--- config.mk ---
export PLATFORM = ihp-sg13g2
export DESIGN_NAME = sprite_tex_loader
export DESIGN_NICKNAME = d
export VERILOG_FILES = /design/src/rtl/sprite_tex_loader_pkg.sv /design/src/rtl/sprite_tex_loader_seg_counter.sv /design/src/rtl/sprite_tex_loader.sv
export SDC_FILE = /design/constraint.sdc
export NUM_CORES = 1
export LEC_CHECK = 0
export BUFFER_PORTS_ARGS = -buffer_cell sg13g2_buf_4
export CORE_ASPECT_RATIO = 1.75
export CORE_MARGIN = 22
export CORE_UTILIZATION = 30
export DETAILED_ROUTE_END_ITERATION = 7
export SKIP_CTS_REPAIR_TIMING = 1
export SLEW_MARGIN = 20
export SYNTH_ARGS = -nofsm -noshare
export SYNTH_HDL_FRONTEND = slang
export SYNTH_SLANG_ARGS = --single-unit
--- constraint.sdc ---
create_clock -name clk -period 4.77 [get_ports clk]
set_clock_uncertainty 0.2 [all_clocks]
set_input_delay 0.954 -clock clk [delete_from_list [all_inputs] [get_ports clk]]
set_output_delay 0.954 -clock clk [all_outputs]
set_load 0.02 [all_outputs]
--- src/rtl/sprite_tex_loader_pkg.sv ---
// Constants shared by the sprite texture loader and the renderer texture RAMs.
// Segment lengths, RAM depths, port address widths and the loader state encoding.
package sprite_tex_loader_pkg;

    localparam int BIRD_SEG_WORDS = 5250;
    localparam int PIPE_SEG_WORDS = 40000;
    localparam int BASE_SEG_WORDS = 9600;

    // Renderer RAM depths; the pipe RAM keeps only the first 4000 words it is sent.
    localparam int BIRD_RAM_DEPTH = 5250;
    localparam int PIPE_RAM_DEPTH = 4000;
    localparam int BASE_RAM_DEPTH = 9600;

    localparam int BIRD_AW = 13;
    localparam int PIPE_AW = 16;
    localparam int BASE_AW = 14;
    localparam int CNT_W   = 16;
    localparam int DATA_W  = 16;

    localparam logic [2:0] ST_IDLE = 3'd0;
    localparam logic [2:0] ST_BIRD = 3'd1;
    localparam logic [2:0] ST_PIPE = 3'd2;
    localparam logic [2:0] ST_BASE = 3'd3;
    localparam logic [2:0] ST_DONE = 3'd4;

    typedef enum logic [2:0] {
        IDLE = ST_IDLE,
        BIRD = ST_BIRD,
        PIPE = ST_PIPE,
        BASE = ST_BASE,
        DONE = ST_DONE
    } load_state_e;

    function automatic logic [CNT_W-1:0] seg_term(input int words);
        return CNT_W'(words - 1);
    endfunction

endpackage

--- src/rtl/sprite_tex_loader_seg_counter.sv ---
// Word counter for one texture segment: clear, increment, and a flag that is
// high while the count sits on the segment's terminal value.
module tex_seg_counter
    import sprite_tex_loader_pkg::*;
#(
    parameter int W = CNT_W
) (
    input  logic         clk,
    input  logic         rst_n,
    input  logic         clr,
    input  logic         inc,
    input  logic [W-1:0] term,
    output logic [W-1:0] cnt,
    output logic         last
);

    always_ff @(posedge clk or negedge rst_n) begin
        if (!rst_n) begin
            cnt <= '0;
        end else if (clr) begin
            cnt <= '0;
        end else if (inc) begin
            cnt <= cnt + W'(1);
        end
    end

    assign last = (cnt == term);

endmodule

--- src/rtl/sprite_tex_loader.sv ---
// Copies the SDRAM texture stream into the bird, pipe and ground-base RAMs of
// the sprite renderer, one registered write strobe per accepted source word.
//
// state | meaning
// IDLE  | waiting for start; source not accepted
// BIRD  | forwarding words to the bird RAM
// PIPE  | forwarding words to the pipe RAM
// BASE  | forwarding words to the ground-base RAM
// DONE  | last base word taken; done/loaded follow on the next edge
module sprite_tex_loader
    import sprite_tex_loader_pkg::*;
#(
    parameter int BIRD_WORDS = BIRD_SEG_WORDS,
    parameter int PIPE_WORDS = PIPE_SEG_WORDS,
    parameter int BASE_WORDS = BASE_SEG_WORDS
) (
    input  logic               clk,
    input  logic               rst_n,
    input  logic               start,
    input  logic               abort,
    input  logic               src_valid,
    input  logic [DATA_W-1:0]  src_data,
    output logic               src_ready,
    output logic [DATA_W-1:0]  load_data,
    output logic               bird_load_en,
    output logic [BIRD_AW-1:0] bird_load_addr,
    output logic               pipe_load_en,
    output logic [PIPE_AW-1:0] pipe_load_addr,
    output logic               base_load_en,
    output logic [BASE_AW-1:0] base_load_addr,
    output logic               busy,
    output logic               done,
    output logic               loaded
);

    load_state_e      state;
    load_state_e      state_nx;
    logic [CNT_W-1:0] cnt;
    logic [CNT_W-1:0] term_cnt;
    logic             seg_last;
    logic             accept;
    logic             start_ok;
    logic             cnt_clr;
    logic             bird_wr;
    logic             pipe_wr;
    logic             base_wr;
    logic             done_nx;

    // Ready depends on state only so the FIFO side never sees a valid->ready path.
    assign src_ready = (state == BIRD) || (state == PIPE) || (state == BASE);
    assign busy      = src_ready;
    assign accept    = src_valid && src_ready;
    assign start_ok  = start && !abort && (state == IDLE);
    assign cnt_clr   = abort || start_ok || (accept && seg_last);

    always_comb begin
        term_cnt = '0;
        case (state)
            BIRD:    term_cnt = seg_term(BIRD_WORDS);
            PIPE:    term_cnt = seg_term(PIPE_WORDS);
            BASE:    term_cnt = seg_term(BASE_WORDS);
            default: term_cnt = '0;
        endcase
    end

    tex_seg_counter #(
        .W(CNT_W)
    ) u_seg_cnt (
        .clk  (clk),
        .rst_n(rst_n),
        .clr  (cnt_clr),
        .inc  (accept),
        .term (term_cnt),
        .cnt  (cnt),
        .last (seg_last)
    );

    always_ff @(posedge clk or negedge rst_n) begin
        if (!rst_n) begin
            state <= IDLE;
        end else begin
            state <= state_nx;
        end
    end

    always_comb begin
        state_nx = state;
        bird_wr  = 1'b0;
        pipe_wr  = 1'b0;
        base_wr  = 1'b0;
        done_nx  = 1'b0;
        case (state)
            IDLE: begin
                if (start) state_nx = BIRD;
            end
            BIRD: begin
                bird_wr = accept;
                if (accept && seg_last) state_nx = PIPE;
            end
            PIPE: begin
                pipe_wr = accept;
                if (accept && seg_last) state_nx = BASE;
            end
            BASE: begin
                base_wr = accept;
                if (accept && seg_last) state_nx = DONE;
            end
            DONE: begin
                done_nx  = 1'b1;
                state_nx = IDLE;
            end
            default: state_nx = IDLE;
        endcase
        // Abort cancels anything not yet registered, including a word offered this cycle.
        if (abort) begin
            state_nx = IDLE;
            bird_wr  = 1'b0;
            pipe_wr  = 1'b0;
            base_wr  = 1'b0;
            done_nx  = 1'b0;
        end
    end

    always_ff @(posedge clk or negedge rst_n) begin
        if (!rst_n) begin
            bird_load_en   <= 1'b0;
            pipe_load_en   <= 1'b0;
            base_load_en   <= 1'b0;
            bird_load_addr <= '0;
            pipe_load_addr <= '0;
            base_load_addr <= '0;
            load_data      <= '0;
            done           <= 1'b0;
            loaded         <= 1'b0;
        end else begin
            bird_load_en <= bird_wr;
            pipe_load_en <= pipe_wr;
            base_load_en <= base_wr;
            if (bird_wr) bird_load_addr <= cnt[BIRD_AW-1:0];
            if (pipe_wr) pipe_load_addr <= cnt[PIPE_AW-1:0];
            if (base_wr) base_load_addr <= cnt[BASE_AW-1:0];
            if (bird_wr || pipe_wr || base_wr) load_data <= src_data;
            done <= done_nx;
            if (abort || start_ok) begin
                loaded <= 1'b0;
            end else if (done_nx) begin
                loaded <= 1'b1;
            end
        end
    end

    strobe_onehot: assert property (@(posedge clk) disable iff (!rst_n)
        $onehot0({bird_load_en, pipe_load_en, base_load_en}));

endmodule

* After elaboration in Yosys (flattened, before gate mapping)
Cells that the tools add are included.
Widths: inputs -> output; s select.
** Operators by class
- $add $sub $neg :: 1
- Reduce and logical (&&, ||, !) cells :: 15
- Mux-type cells :: 19
- Equal/unequal tests :: 9
** Operators by type and width (number)
- $pmux 16 s3 :: 1
- $mux 16 :: 2
- $add 16x1->16 const B :: 1
- $eq 16x16->1 :: 1
- $mux 3 :: 5
- $pmux 3 s4 :: 1
- $mux 1 :: 10
- $ne 3x2->1 const B :: 3
- $eq 3x2->1 const B :: 2
- $logic_or 1x1->1 :: 6
- $logic_and 1x1->1 :: 4
- $reduce_and 4->1 :: 1
- $reduce_bool 2->1 :: 2
- $eq 3x1->1 const B :: 1
- $eq 3x3->1 const B :: 1
- $logic_not 3->1 :: 1
- $ne 3x3->1 const B :: 1
- $logic_not 1->1 :: 1
** Storage, ports and cells
- Flip-flop bits (word level) :: 83
- Logic and storage cells :: 55

* Depth between registers and ports, before layout
Gate-level depths: netlist of the first run.
- Word-level depth :: 8
- Mapped depth :: 6
- Gate-level depth less buffers :: 5

* Hierarchy
From an unflattened synthesis of the first run, not the netlist that was laid out.
** Unflattened totals
- Cells, all modules :: 273
- Area, all modules :: 6580.8 µm²
** Modules (own cells, without submodules)
- sprite_tex_loader :: cells an instance 173, seq. area each 3282.2 µm², area an instance 4859.0 µm², instances 1
- tex_seg_counter :: cells an instance 100, seq. area each 783.8 µm², area an instance 1721.9 µm², instances 1

* Least setup slack after synthesis of the first run
No wires, ideal clock.
- Path kind :: input port to flip-flop
- From :: in src_valid
- To :: reg state[0]
- Stages on the path :: 5
- Path slack :: 2.667 ns
- Arrival time :: 1.758 ns
- Buffers on the path :: 0
- Cell sequence :: nand2b_1 nor4_1 o21ai_1 nor4_2 a221oi_1
** Between the ends
- Cells in the longest elaborated chain, start to end :: 4
- Elaborated cells on any way between the ends :: 6
- Those cells by class :: 3 x eq/ne; 3 x reduce/logical
** Ends and longest elaborated chain
- from (decl) :: RTL line sprite_tex_loader.sv:21 : input logic src_valid,
- $logic_and 1x1->1 (*) :: RTL line sprite_tex_loader.sv:52 : assign accept = src_valid && src_ready;
- $logic_and 1x1->1 (*) :: RTL line sprite_tex_loader.sv:98, sprite_tex_loader.sv:102, sprite_tex_loader.sv:106
- $ne 3x2->1 (no source line)
- $reduce_and 4->1 (no source line) (*)
- to (signal assigned) :: RTL line sprite_tex_loader.sv:82 : state <= state_nx;
- to (decl) :: RTL line sprite_tex_loader.sv:36 : load_state_e state;
Every way passes the cells marked *; elsewhere a longest branch is shown, timed or not.
A chain may end at the register's enable or synchronous reset.

* Final worst setup path of the first run
- From :: reg state[1]
- To :: out src_ready
** Between the ends
- Cells in the longest elaborated chain, start to end :: 3
- Elaborated cells on any way between the ends :: 5
- Those cells by class :: 3 x eq/ne; 2 x reduce/logical
** Ends and longest elaborated chain
- $eq 3x1->1 or $eq 3x2->1 (tied branches) :: RTL line sprite_tex_loader.sv:50 : assign src_ready = (state == BIRD) || (state == PIPE) || (state == BASE);
- $logic_or 1x1->1 :: RTL line sprite_tex_loader.sv:50
- $logic_or 1x1->1 (*) :: RTL line sprite_tex_loader.sv:50
- to (decl) :: RTL line sprite_tex_loader.sv:23 : output logic src_ready,
Marked as above.

==> summary.md, run 1 <==
| Metric | Value |
|---|---|
| Status | `finished with violations` |
| Violated checks | `fanout limit` |
| Global Route Metal4 Usage | `0` |
| Worst setup SP type | `register` |
| WL per Instance | `roughly 33 um` |
| Final Cell Area | `~8700 um^2` |
| RSZ-0062 raised after global routing | `false` |
| Critical path's top delay family | `simple AND/OR/NAND/NOR gates` |
| Synth Register Bits | `83` |
| Initial antenna violation count | `0` |
| Drt via density | `6.15` |
| Yosys Warn Count | `1` |
| Most numerous cell in the Yosys netlist | `dfrbpq_1` |
| Net switching power | `0.000292 W` |
| GRT Util Overall | `0.0518` |
| VDD IR max | `just over 2 mV` |
| Largest net degree at the start of global routing | `17` |
| Die H | `between 200 and 250 um` |
| Cells on worst reg2reg path | `6` |
| Routability cong. | `about 0.51` |
| RR Endpoint | `pipe_load_addr[8]$_DFFE_PN0P_` |
| Slew headroom | `0.799` |
| TritonCTS clock tree | `done` |
| Mapped Cells | `about 280` |
| Pins over their fanout limit | `1` |
| Worst-path maximum fanout | `8` |
| Die Width | `approximately 160 um` |
| Register area share after synthesis | `0.620` |
| Post-route minimum period | `between 2 and 2.5 ns` |
| Clock power share | `0.398` |
| Flop pwr share | `0.539` |
| Core Box Area | `about 21000 um^2` |
| Clock Latency Late Sink | `just under 0.3 ns` |
| Largest cells by area after synthesis | `dfrbpq_1, mux2_1, xnor2_1, nor2_1, nor3_1` |
| Crit-path max cell delay | `around 0.30 ns` |
| Commonest cells in the netlist | `dfrbpq_1, mux2_1, nor2_1` |
| Buffers on Ports | `between 80 and 90` |
| Critical Path Sink | `src_ready` |
| Num CTS Buffers | `17` |
| Routing usage on Metal3 | `0.0774` |
| # DRC | `0` |
| Ports | `87` |
| Area leader, netlist | `dfrbpq_1` |
| Logic pwr share | `0.063` |
| Pwr Density | `213 nW/um^2` |
| Via Count | `~2500` |
| Crit path top cell by count | `nor2_1` |
| Worst-Margin Slew | `around 0.5 ns` |
| Worst Path Arrival | `around 1.0 ns` |
| FF-to-FF Start | `state[2]$_DFFE_PN0P_` |
| Well tap count | `0` |
| Site Rows | `between 50 and 60` |
| Crit-path slowest cell | `nor2_1` |
| Leak | `roughly 870 nW` |
| Mean area per synthesized cell | `about 23 um^2` |
| Filler cell count | `about 1300` |
| Antenna cells | `0` |
| CP bufs+invs | `1` |
| CP required | `approximately 3.6 ns` |
| HP Class | `register to register` |
| Syn Std Cell Area | `6560 um^2` |
| CTS Buffer Depth | `2` |
| Synth unique cells | `32` |
| Metal2 usage | `0.136` |
| Max cap viols | `0` |
| Fin nets | `between 400 and 500` |
| WL final | `approximately 14000 um` |
| Vias in the first global route | `approximately 2700` |
| GRT busiest layer | `Metal2` |
| Setup crit start | `state[1]$_DFFE_PN0P_` |
| Setup crit end kind | `output pin` |
| Placement Cell Area | `7880 um^2` |
| DP Wirelength | `between 10000 and 15000 um` |
| Top cell type's share of synthesized area | `0.620` |
| Overflow after GRT | `0` |
| Final Max Tran Viols | `0` |
| Crit Path Class | `register to output pin` |
| Internal power | `between 0.0015 and 0.002 W` |
| Fmax | `0.456 GHz` |
| Die Area | `37300 um^2` |
| R2R setup slack | `between 2 and 3 ns` |
| Syn_nets | `roughly 300` |
| Ys flop type | `dfrbpq_1` |
| TNS Setup | `0 ns` |
| Final setup viols | `0` |
| Period utilization | `0.460` |
| DRT antenna net count | `0` |
| Area grow syn2layout | `32.5%` |
| Initial DRT Pass Iterations | `4` |
| CTS Sinks | `between 80 and 90` |
| First-pass GRT wire length | `about 21000 um` |
| Initial core utilization | `0.306` |
| Clk Tree Root Cell | `buf_8` |
| Switching part of the total | `0.158` |
| Share of cells above drive strength 1 | `0.274` |
| H-tree levels | `4` |
| Crit-path cells | `nor2_1 > nor2_1 > buf_4` |
| Iter 0 DRT Violations | `between 100 and 150` |
| Final Hold Viols | `0` |
| Clk slew on worst S/H paths | `around 0.030 ns` |
| Stages on worst setup path | `3` |
stage by stage:
stage	setup WS, ns	power (W)	cells	utilization	hold WS (ns)
after floorplan	2.67	0.00105	283	-	0.121
after global placement	2.36	0.00112	383	0.367	0.0850
after detailed placement	2.31	0.00112	383	0.367	0.0972
after CTS	2.56	0.00187	413	0.405	0.104
after global routing	2.47	0.00190	413	0.405	0.126
final	2.58	0.00185	413	0.405	0.0986
worst min-delay path: cells and delay by family, from the launching register on:
family	cells	cell delay, ns
compound gates	1	0.04
flops	1	0.18
simple gates	1	0.04
final cells by class:
type / instances / area [um^2] / share of cell area
Multi-Input combinational cell: 178 / 2320 / 0.266
Clock inverter: 13 / 70.8 / 0.00814
Sequential cell: 83 / 4070 / 0.468
Inverter: 8 / 43.5 / 0.00501
Clock buffer: 17 / 749 / 0.0862
Timing Repair Buffer: 114 / 1450 / 0.167
worst min-delay path by stage:
stage / end / start / slack, ns / cells past startpoint
after global placement: pipe_load_addr[5]$_DFFE_PN0P_ / pipe_load_addr[5]$_DFFE_PN0P_ / 0.09 / 2
after floorplan: pipe_load_addr[14]$_DFFE_PN0P_ / u_seg_cnt.cnt[14]$_DFFE_PN0P_ / 0.12 / 2
after global routing: load_data[4]$_DFFE_PN0P_ / load_data[4]$_DFFE_PN0P_ / 0.13 / 1
after CTS: pipe_load_addr[5]$_DFFE_PN0P_ / pipe_load_addr[5]$_DFFE_PN0P_ / 0.10 / 2
after detailed placement: pipe_load_addr[14]$_DFFE_PN0P_ / pipe_load_addr[14]$_DFFE_PN0P_ / 0.1 / 2
final: pipe_load_addr[5]$_DFFE_PN0P_ / pipe_load_addr[5]$_DFFE_PN0P_ / 0.1 / 2
flip-flops by register name, summed over array words and instances (netlist names):
signal          cells
pipe_load_addr     16
state               3
u_seg_cnt.cnt      16
pipe_load_en        1
done                1
bird_load_en        1
base_load_en        1
load_data          16
loaded              1
bird_load_addr     13
base_load_addr     14
power by group through the flow:
stage	clock network (W)	registers, W	logic (W)
floorplan	0	0.00102	0.0000300
global placement	0	0.00101	0.000117
detailed placement	0	0.00101	0.000117
CTS	0.000753	0.000997	0.000118
global route	0.000778	0.00100	0.000124
finish	0.000736	0.000997	0.000116
metal layers:
layer | wire length [um] | up-vias
Metal1 | - | 1310
Metal2 | 7740 | 1200
Metal3 | 5920 | 30
Metal4 | 166 | 0
Metal5 | 0 | -
cells in the final DEF (no fill, tap or decap), drive strengths merged:
cell	n
nor2	19
or4	3
and4	1
xor2	4
nand3	4
a21o	1
mux2	59
a221oi	2
buf	131
and2	3
nor2b	5
nand2	13
nor3	16
o21ai	6
or3	2
nand3b	3
nand2b	4
nand4	2
xnor2	11
nor4	10
or2	3
dfrbpq	83
and3	4
inv	21
a21oi	3
kinds of logic after synthesis:
family | Yosys count | synth area share
simple gates | 92 | 0.137
mux | 59 | 0.164
xor+xnor | 15 | 0.0332
flops | 83 | 0.620
compound gates | 12 | 0.0188
buf+inv | 22 | 0.0276
(Power assumes the default switching activity.)
==> run 2, diff against run 1 <==
- ABC_AREA: unset -> 1
- clock period: 4.77 -> 1.9 ns (I/O delays scaled with it)
==> summary.md, run 2 <==
| Metric | Value |
|---|---|
| Post-route minimum period | `1.65 ns` |
| Core Box Area | `21500 um^2 (unchanged)` |
| Area leader, netlist | `dfrbpq_1 (unchanged)` |
| Vias in the first global route | `2962 (was 2654)` |
| Routability cong. | `0.517 (was 0.512)` |
| Largest net degree at the start of global routing | `17 (unchanged)` |
| Clock Latency Late Sink | `0.29 ns (about the same)` |
| FF-to-FF Start | `state[1]$_DFFE_PN0P_ (was state[2]$_DFFE_PN0P_)` |
| Worst hold path endpoint | `done$_DFF_PN0_ (was pipe_load_addr[5]$_DFFE_PN0P_)` |
| Yosys Warn Count | `1 (unchanged)` |
| WL final | `14200 um (was 13800 um)` |
| VDD IR max | `7.16 mV (was 2.01 mV)` |
| Worst Path Arrival | `1.61 ns (was 1.04 ns)` |
| Final Max Tran Viols | `0 (unchanged)` |
| DR WL Metal4 | `393 um (was 166 um)` |
| Iter 0 DRT Violations | `101 (was 124)` |
| Die Area | `37300 um^2 (about the same)` |
| XOR/XNOR Fraction of Synth Area | `0.0111 (was 0.0332)` |
| CTS Buffer Depth | `2 (unchanged)` |
| Pins over their fanout limit | `1 (unchanged)` |
| Violated checks | `fanout limit (unchanged)` |
| TritonCTS clock tree | `done (unchanged)` |
| Clk Tree Root Cell | `buf_8 (unchanged)` |
| Register area share after synthesis | `0.621 (was 0.620)` |
| Syn Std Cell Area | `6550 um^2 (was 6560 um^2)` |
| # DRC | `0 (unchanged)` |
| Well tap count | `0 (unchanged)` |
| Initial antenna violation count | `0 (unchanged)` |
| First-pass GRT wire length | `22000 um (was 20700 um)` |
| Most numerous cell in the Yosys netlist | `dfrbpq_1 (unchanged)` |
| Dominant combinational cell family by area after synthesis | `simple AND/OR/NAND/NOR gates (was multiplexers)` |
| Crit Path Class | `register to register (was register to output pin)` |
| Antenna cells | `0 (unchanged)` |
| R2R setup slack | `0.25 ns (was 2.81 ns)` |
| Overflow after GRT | `0 (unchanged)` |
| Multi-input logic area | `2200 um^2 (was 2320 um^2)` |
| DR WL Metal3 | `5400 um (was 5920 um)` |
| Buffers on Ports | `86 (unchanged)` |
| Syn_nets | `374 (was 304)` |
| DRT antenna net count | `0 (unchanged)` |
| Fmax | `between 0.6 and 0.7 GHz` |
| Pwr Density | `825 nW/um^2 (was 213 nW/um^2)` |
| GRT Util Overall | `0.0550 (was 0.0518)` |
| Die H | `239 um (was 240 um)` |
| Period utilization | `0.867` |
| DP Wirelength | `11500 um (was 10900 um)` |
| Initial core utilization | `0.305 (was 0.306)` |
| Final Hold Viols | `0 (unchanged)` |
| Synth Register Bits | `83 (unchanged)` |
| Filler cell count | `1316 (was 1281)` |
| HP Start | `abort (was pipe_load_addr[5]$_DFFE_PN0P_)` |
| Worst hold stages | `2 (unchanged)` |
| Mapped Cells | `353 (was 283)` |
| Worst-path maximum fanout | `8 (unchanged)` |
| Cells on worst reg2reg path | `13 (was 6)` |
| Slew headroom | `0.899 (was 0.799)` |
| Synth unique cells | `28 (was 32)` |
| Clk slew on worst S/H paths | `0.03 ns (about the same)` |
| Wire length on Metal2 | `8450 um (was 7740 um)` |
| Site Rows | `51 (unchanged)` |
| Num CTS Buffers | `17 (unchanged)` |
| Storage element area | `4070 um^2 (unchanged)` |
| Area grow syn2layout | `33.5% (was 32.5%)` |
| Ys flop type | `dfrbpq_1 (unchanged)` |
| RR Endpoint | `u_seg_cnt.cnt[13]$_DFFE_PN0P_ (was pipe_load_addr[8]$_DFFE_PN0P_)` |
| Mean area per synthesized cell | `18.5 um^2 (was 23.2 um^2)` |
| Fin nets | `499 (was 423)` |
| Top flop regs | `load_data (16), pipe_load_addr (16), u_seg_cnt.cnt (16) (unchanged)` |
| Placed insts | `459 (was 383)` |
| Drt via density | `5.87 (was 6.15)` |
| Post-synthesis simple-gate area fraction | `0.199 (was 0.137)` |
| Largest cells by area after synthesis | `dfrbpq_1, nor2_1, a21oi_1, mux2_1, nand2_1 (was dfrbpq_1, mux2_1, xnor2_1, nor2_1, nor3_1)` |
| Commonest cells after routing, fill and taps aside | `buf_4, dfrbpq_1, nor2_1, a21oi_1, inv_1 (was buf_4, dfrbpq_1, mux2_1, buf_1, inv_1)` |
| CTS Sinks | `83 (unchanged)` |
| Top cell type's share of synthesized area | `0.621 (was 0.620)` |
| Via Count | `2869 (was 2540)` |
| WL per Instance | `29.1 um (was 33.5 um)` |
| Setup crit end kind | `register (was output pin)` |
| Leak | `856 nW (was 865 nW)` |
| HP Class | `input pin to register (was register to register)` |
| Compound-Gate Fraction of Synth Area | `0.0779 (was 0.0188)` |
| RSZ-0062 raised after global routing | `false (unchanged)` |
| Ports | `87 (unchanged)` |
| CP required | `1.87 ns (was 3.62 ns)` |
| Max cap viols | `0 (unchanged)` |
| TNS Setup | `0 ns (unchanged)` |
| Cell Count, Final, Fillers Out | `489 (was 413)` |
| Die Width | `156 um (about the same)` |
| Most common cell after layout, fill and taps aside | `buf_4 (unchanged)` |
| Share of cells above drive strength 1 | `0.280 (was 0.274)` |
| H-tree levels | `4 (unchanged)` |
| Worst setup SP type | `register (unchanged)` |
| Mux cell area share after synthesis | `0.0471 (was 0.164)` |
| Initial DRT Pass Iterations | `4 (unchanged)` |
| Worst-Margin Slew | `0.253 ns (was 0.504 ns)` |
| Commonest cells in the netlist | `dfrbpq_1, nor2_1, a21oi_1 (was dfrbpq_1, mux2_1, nor2_1)` |
| Status | `finished with violations (unchanged)` |
| Final setup viols | `0 (unchanged)` |
==> run 2: layer usage <==
layer   GRT usage  part of all wire
Metal4   0.000363             0.028
Metal3     0.0726              0.38
Metal5          0                 0
Metal2      0.157              0.59
==> run 2: cell type report <==
type                       count  share of cell area
clock buffer                  17              0.0858
clock inverter                13             0.00810
inverter                      30              0.0204
multi-input combinational    229               0.251
sequential                    83               0.465
timing repair buffer         117               0.169
==> run 2: power by group <==
part	internal [W]	total, W	switching (W)
Combinational	0.000905	0.00185	0.000944
Clock	0.00128	0.00185	0.000573
Sequential	0.00324	0.00351	0.000268
Total	0.00542	0.00721	0.00179
==> run 2: cell families after synthesis <==
family,Yosys count
compound gates,55
buf+inv,41
xor+xnor,5
mux,17
simple gates,152
flops,83
==> run 2: critical path, stage by stage, from the launching register on <==
cell and delay, ns:
dfrbpq_1 0.26, inv_1 0.11, nor2_1 0.12, nor2_1 0.07
nand2_1 0.04, nand2_1 0.06, nand2_1 0.05, nor2_2 0.04
nand2_2 0.05, nand2_2 0.15, inv_4 0.05, buf_1 0.16
nand2_1 0.10, a21oi_2 0.07
==> run 2: worst max path at each step <==
stage                         startpoint                              to  depth (start not counted)
floorplan                      src_valid   u_seg_cnt.cnt[12]$_DFFE_PN0P_                         10
global placement               src_valid  base_load_addr[12]$_DFFE_PN0P_                          8
detailed placement             src_valid   base_load_addr[0]$_DFFE_PN0P_                          8
CTS                 state[1]$_DFFE_PN0P_                       src_ready                          3
global route        state[1]$_DFFE_PN0P_   u_seg_cnt.cnt[13]$_DFFE_PN0P_                         13
finish              state[1]$_DFFE_PN0P_   u_seg_cnt.cnt[13]$_DFFE_PN0P_                         13
==> run 2: per-stage QoR <==
step / utilization / hold slack [ns] / setup slack (ns) / area [um^2] / power (W)
finish: 0.407 / 0.0308 / 0.252 / 8740 / 0.00721
global route: 0.407 / 0.0138 / 0.135 / 8740 / 0.00754
floorplan: - / 0.0909 / 0.559 / 6550 / 0.00435
global placement: 0.369 / 0.0847 / 0.288 / 7920 / 0.00537
detailed placement: 0.369 / 0.0932 / 0.248 / 7920 / 0.00541
CTS: 0.407 / 0.0143 / 0.241 / 8740 / 0.00729
==> run 3, diff against run 2 <==
- clock period: 1.9 -> 1.61 ns (I/O delays scaled with it)
==> summary.md, run 3 (same netlist as run 2, synthesis figures left out) <==
| Metric | Value |
|---|---|
| Post-route minimum period | `between 1.5 and 2 ns` |
| Routability cong. | `0.521 (was 0.517)` |
| Worst hold stages | `2 (unchanged)` |
| DP Wirelength | `11600 um (was 11500 um)` |
| Via Count | `2877 (was 2869)` |
| Iter 0 DRT Violations | `140 (was 101)` |
| HP Class | `input pin to register (unchanged)` |
| Pins over their fanout limit | `1 (unchanged)` |
| Cell Count, Final, Fillers Out | `506 (was 489)` |
| First-pass GRT wire length | `22300 um (was 22000 um)` |
| Die Area | `37300 um^2 (unchanged)` |
| Well tap count | `0 (unchanged)` |
| Status | `finished with violations (unchanged)` |
| Initial antenna violation count | `0 (unchanged)` |
| CP required | `1.09 ns (was 1.87 ns)` |
| H-tree levels | `4 (unchanged)` |
| Final Util | `0.416 (was 0.407)` |
| RSZ-0062 raised after global routing | `false (unchanged)` |
| Die H | `239 um (unchanged)` |
| Leak | `854 nW (was 856 nW)` |
| Placed insts | `473 (was 459)` |
| RR Endpoint | `u_seg_cnt.cnt[12]$_DFFE_PN0P_ (was u_seg_cnt.cnt[13]$_DFFE_PN0P_)` |
| # DRC | `0 (unchanged)` |
| Fmax | `0.653 GHz` |
| Buffers on Ports | `86 (unchanged)` |
| Worst hold path endpoint | `load_data[2]$_DFFE_PN0P_ (was done$_DFF_PN0_)` |
| Ports | `87 (unchanged)` |
| Worst-Margin Slew | `0.300 ns (was 0.253 ns)` |
| Fin nets | `516 (was 499)` |
| Crit Path Class | `register to output pin (was register to register)` |
| Worst Path Arrival | `1.01 ns (was 1.61 ns)` |
| Core Box Area | `21500 um^2 (unchanged)` |
| Top flop regs | `load_data (16), pipe_load_addr (16), u_seg_cnt.cnt (16) (unchanged)` |
| DRT antenna net count | `0 (unchanged)` |
| TNS Setup | `0 ns (unchanged)` |
| Antenna cells | `0 (unchanged)` |
| Violated checks | `fanout limit (unchanged)` |
| Initial DRT Pass Iterations | `4 (unchanged)` |
| GRT Util Overall | `0.0552 (was 0.0550)` |
| Final Max Tran Viols | `0 (unchanged)` |
| Max cap viols | `0 (unchanged)` |
| Period utilization | `0.951` |
| Final Hold Viols | `0 (unchanged)` |
| Area grow syn2layout | `36.4% (was 33.5%)` |
| Overflow after GRT | `0 (unchanged)` |
| CTS Sinks | `83 (unchanged)` |
| FF-to-FF Start | `state[2]$_DFFE_PN0P_ (was state[1]$_DFFE_PN0P_)` |
| Clk slew on worst S/H paths | `0.03 ns (about the same)` |
| Worst setup SP type | `register (unchanged)` |
| Clock Latency Late Sink | `0.29 ns (about the same)` |
| Largest net degree at the start of global routing | `17 (unchanged)` |
| Worst-path maximum fanout | `6 (was 8)` |
| Setup crit end kind | `output pin (was register)` |
| Slew headroom | `0.880 (was 0.899)` |
| Drt via density | `5.69 (was 5.87)` |
| WL per Instance | `28.7 um (was 29.1 um)` |
| Die Width | `156 um (unchanged)` |
| Most common cell after layout, fill and taps aside | `buf_4 (unchanged)` |
| Site Rows | `51 (unchanged)` |
| Num CTS Buffers | `17 (unchanged)` |
| Final setup viols | `0 (unchanged)` |
| VDD IR max | `15.6 mV (was 7.16 mV)` |
| HP Start | `src_data[2] (was abort)` |
| R2R setup slack | `0.11 ns (was 0.25 ns)` |
| TritonCTS clock tree | `done (unchanged)` |
| Vias in the first global route | `3003 (was 2962)` |
| Pwr Density | `960 nW/um^2 (was 825 nW/um^2)` |
| CTS Buffer Depth | `2 (unchanged)` |
| WL final | `14500 um (was 14200 um)` |
| Share of cells above drive strength 1 | `0.294 (was 0.280)` |
| Cells on worst reg2reg path | `12 (was 13)` |
| Commonest cells after routing, fill and taps aside | `buf_4, dfrbpq_1, nor2_1, a21oi_1, inv_1 (unchanged)` |
| Clk Tree Root Cell | `buf_8 (unchanged)` |
| Initial core utilization | `0.305 (unchanged)` |
[run 3: cell count changes in the layout (fill, tap and decap cells not counted), sizes merged]
cell | before | now
buf | 134 | 148
dlygate4sd3 | 0 | 3
[run 3: area by class of cell]
type | count | area (um^2)
clock buffers | 17 | 749
multi-input cells | 229 | 2200
flip-flops and latches | 83 | 4070
clock inverters | 13 | 70.8
repair buffers | 134 | 1670
inverters | 30 | 178
fillers | 1285 | 12500
[run 3: layer usage]
layer,vias to the layer above,wire length [um],GRT usage
Metal2,1305,8900,0.155
Metal1,1533,-,-
Metal5,-,0,0
Metal4,0,245,0.00169
Metal3,39,5380,0.0729
[run 3: critical path, stage by stage (launching register included)]
cell and delay (ns):
dfrbpq_1 0.22, o21ai_1 0.19, inv_1 0.18, buf_4 0.13
[run 3: worst max-delay path by stage]
stage	start	cells past startpoint	slack, ns	endpoint
floorplan	state[1]$_DFFE_PN0P_	5	0.31	load_data[10]$_DFFE_PN0P_
global placement	src_valid	8	0.10	base_load_addr[9]$_DFFE_PN0P_
detailed placement	src_valid	8	0.06	base_load_addr[9]$_DFFE_PN0P_
CTS	state[0]$_DFFE_PN0P_	4	-0.01	src_ready
global route	state[1]$_DFFE_PN0P_	3	0.003	src_ready
finish	state[1]$_DFFE_PN0P_	3	0.08	src_ready
[run 3: per-stage QoR]
step | instance area, um^2 | total power [W] | hold WS (ns) | setup slack, ns
after floorplan | 6550 | 0.00513 | 0.0909 | 0.315
after global placement | 8060 | 0.00637 | 0.0863 | 0.101
after detailed placement | 8060 | 0.00643 | 0.0945 | 0.0597
after CTS | 8880 | 0.00867 | -0.0337 | -0.0138
after global routing | 8930 | 0.00893 | 0.00227 | 0.00276
final | 8930 | 0.00857 | 0.0234 | 0.0787
[run 3: where the power goes]
group / internal [W] / switching [W]
clock network: 0.00151 / 0.000689
logic: 0.00110 / 0.00114
registers: 0.00382 / 0.000306
total: 0.00643 / 0.00214
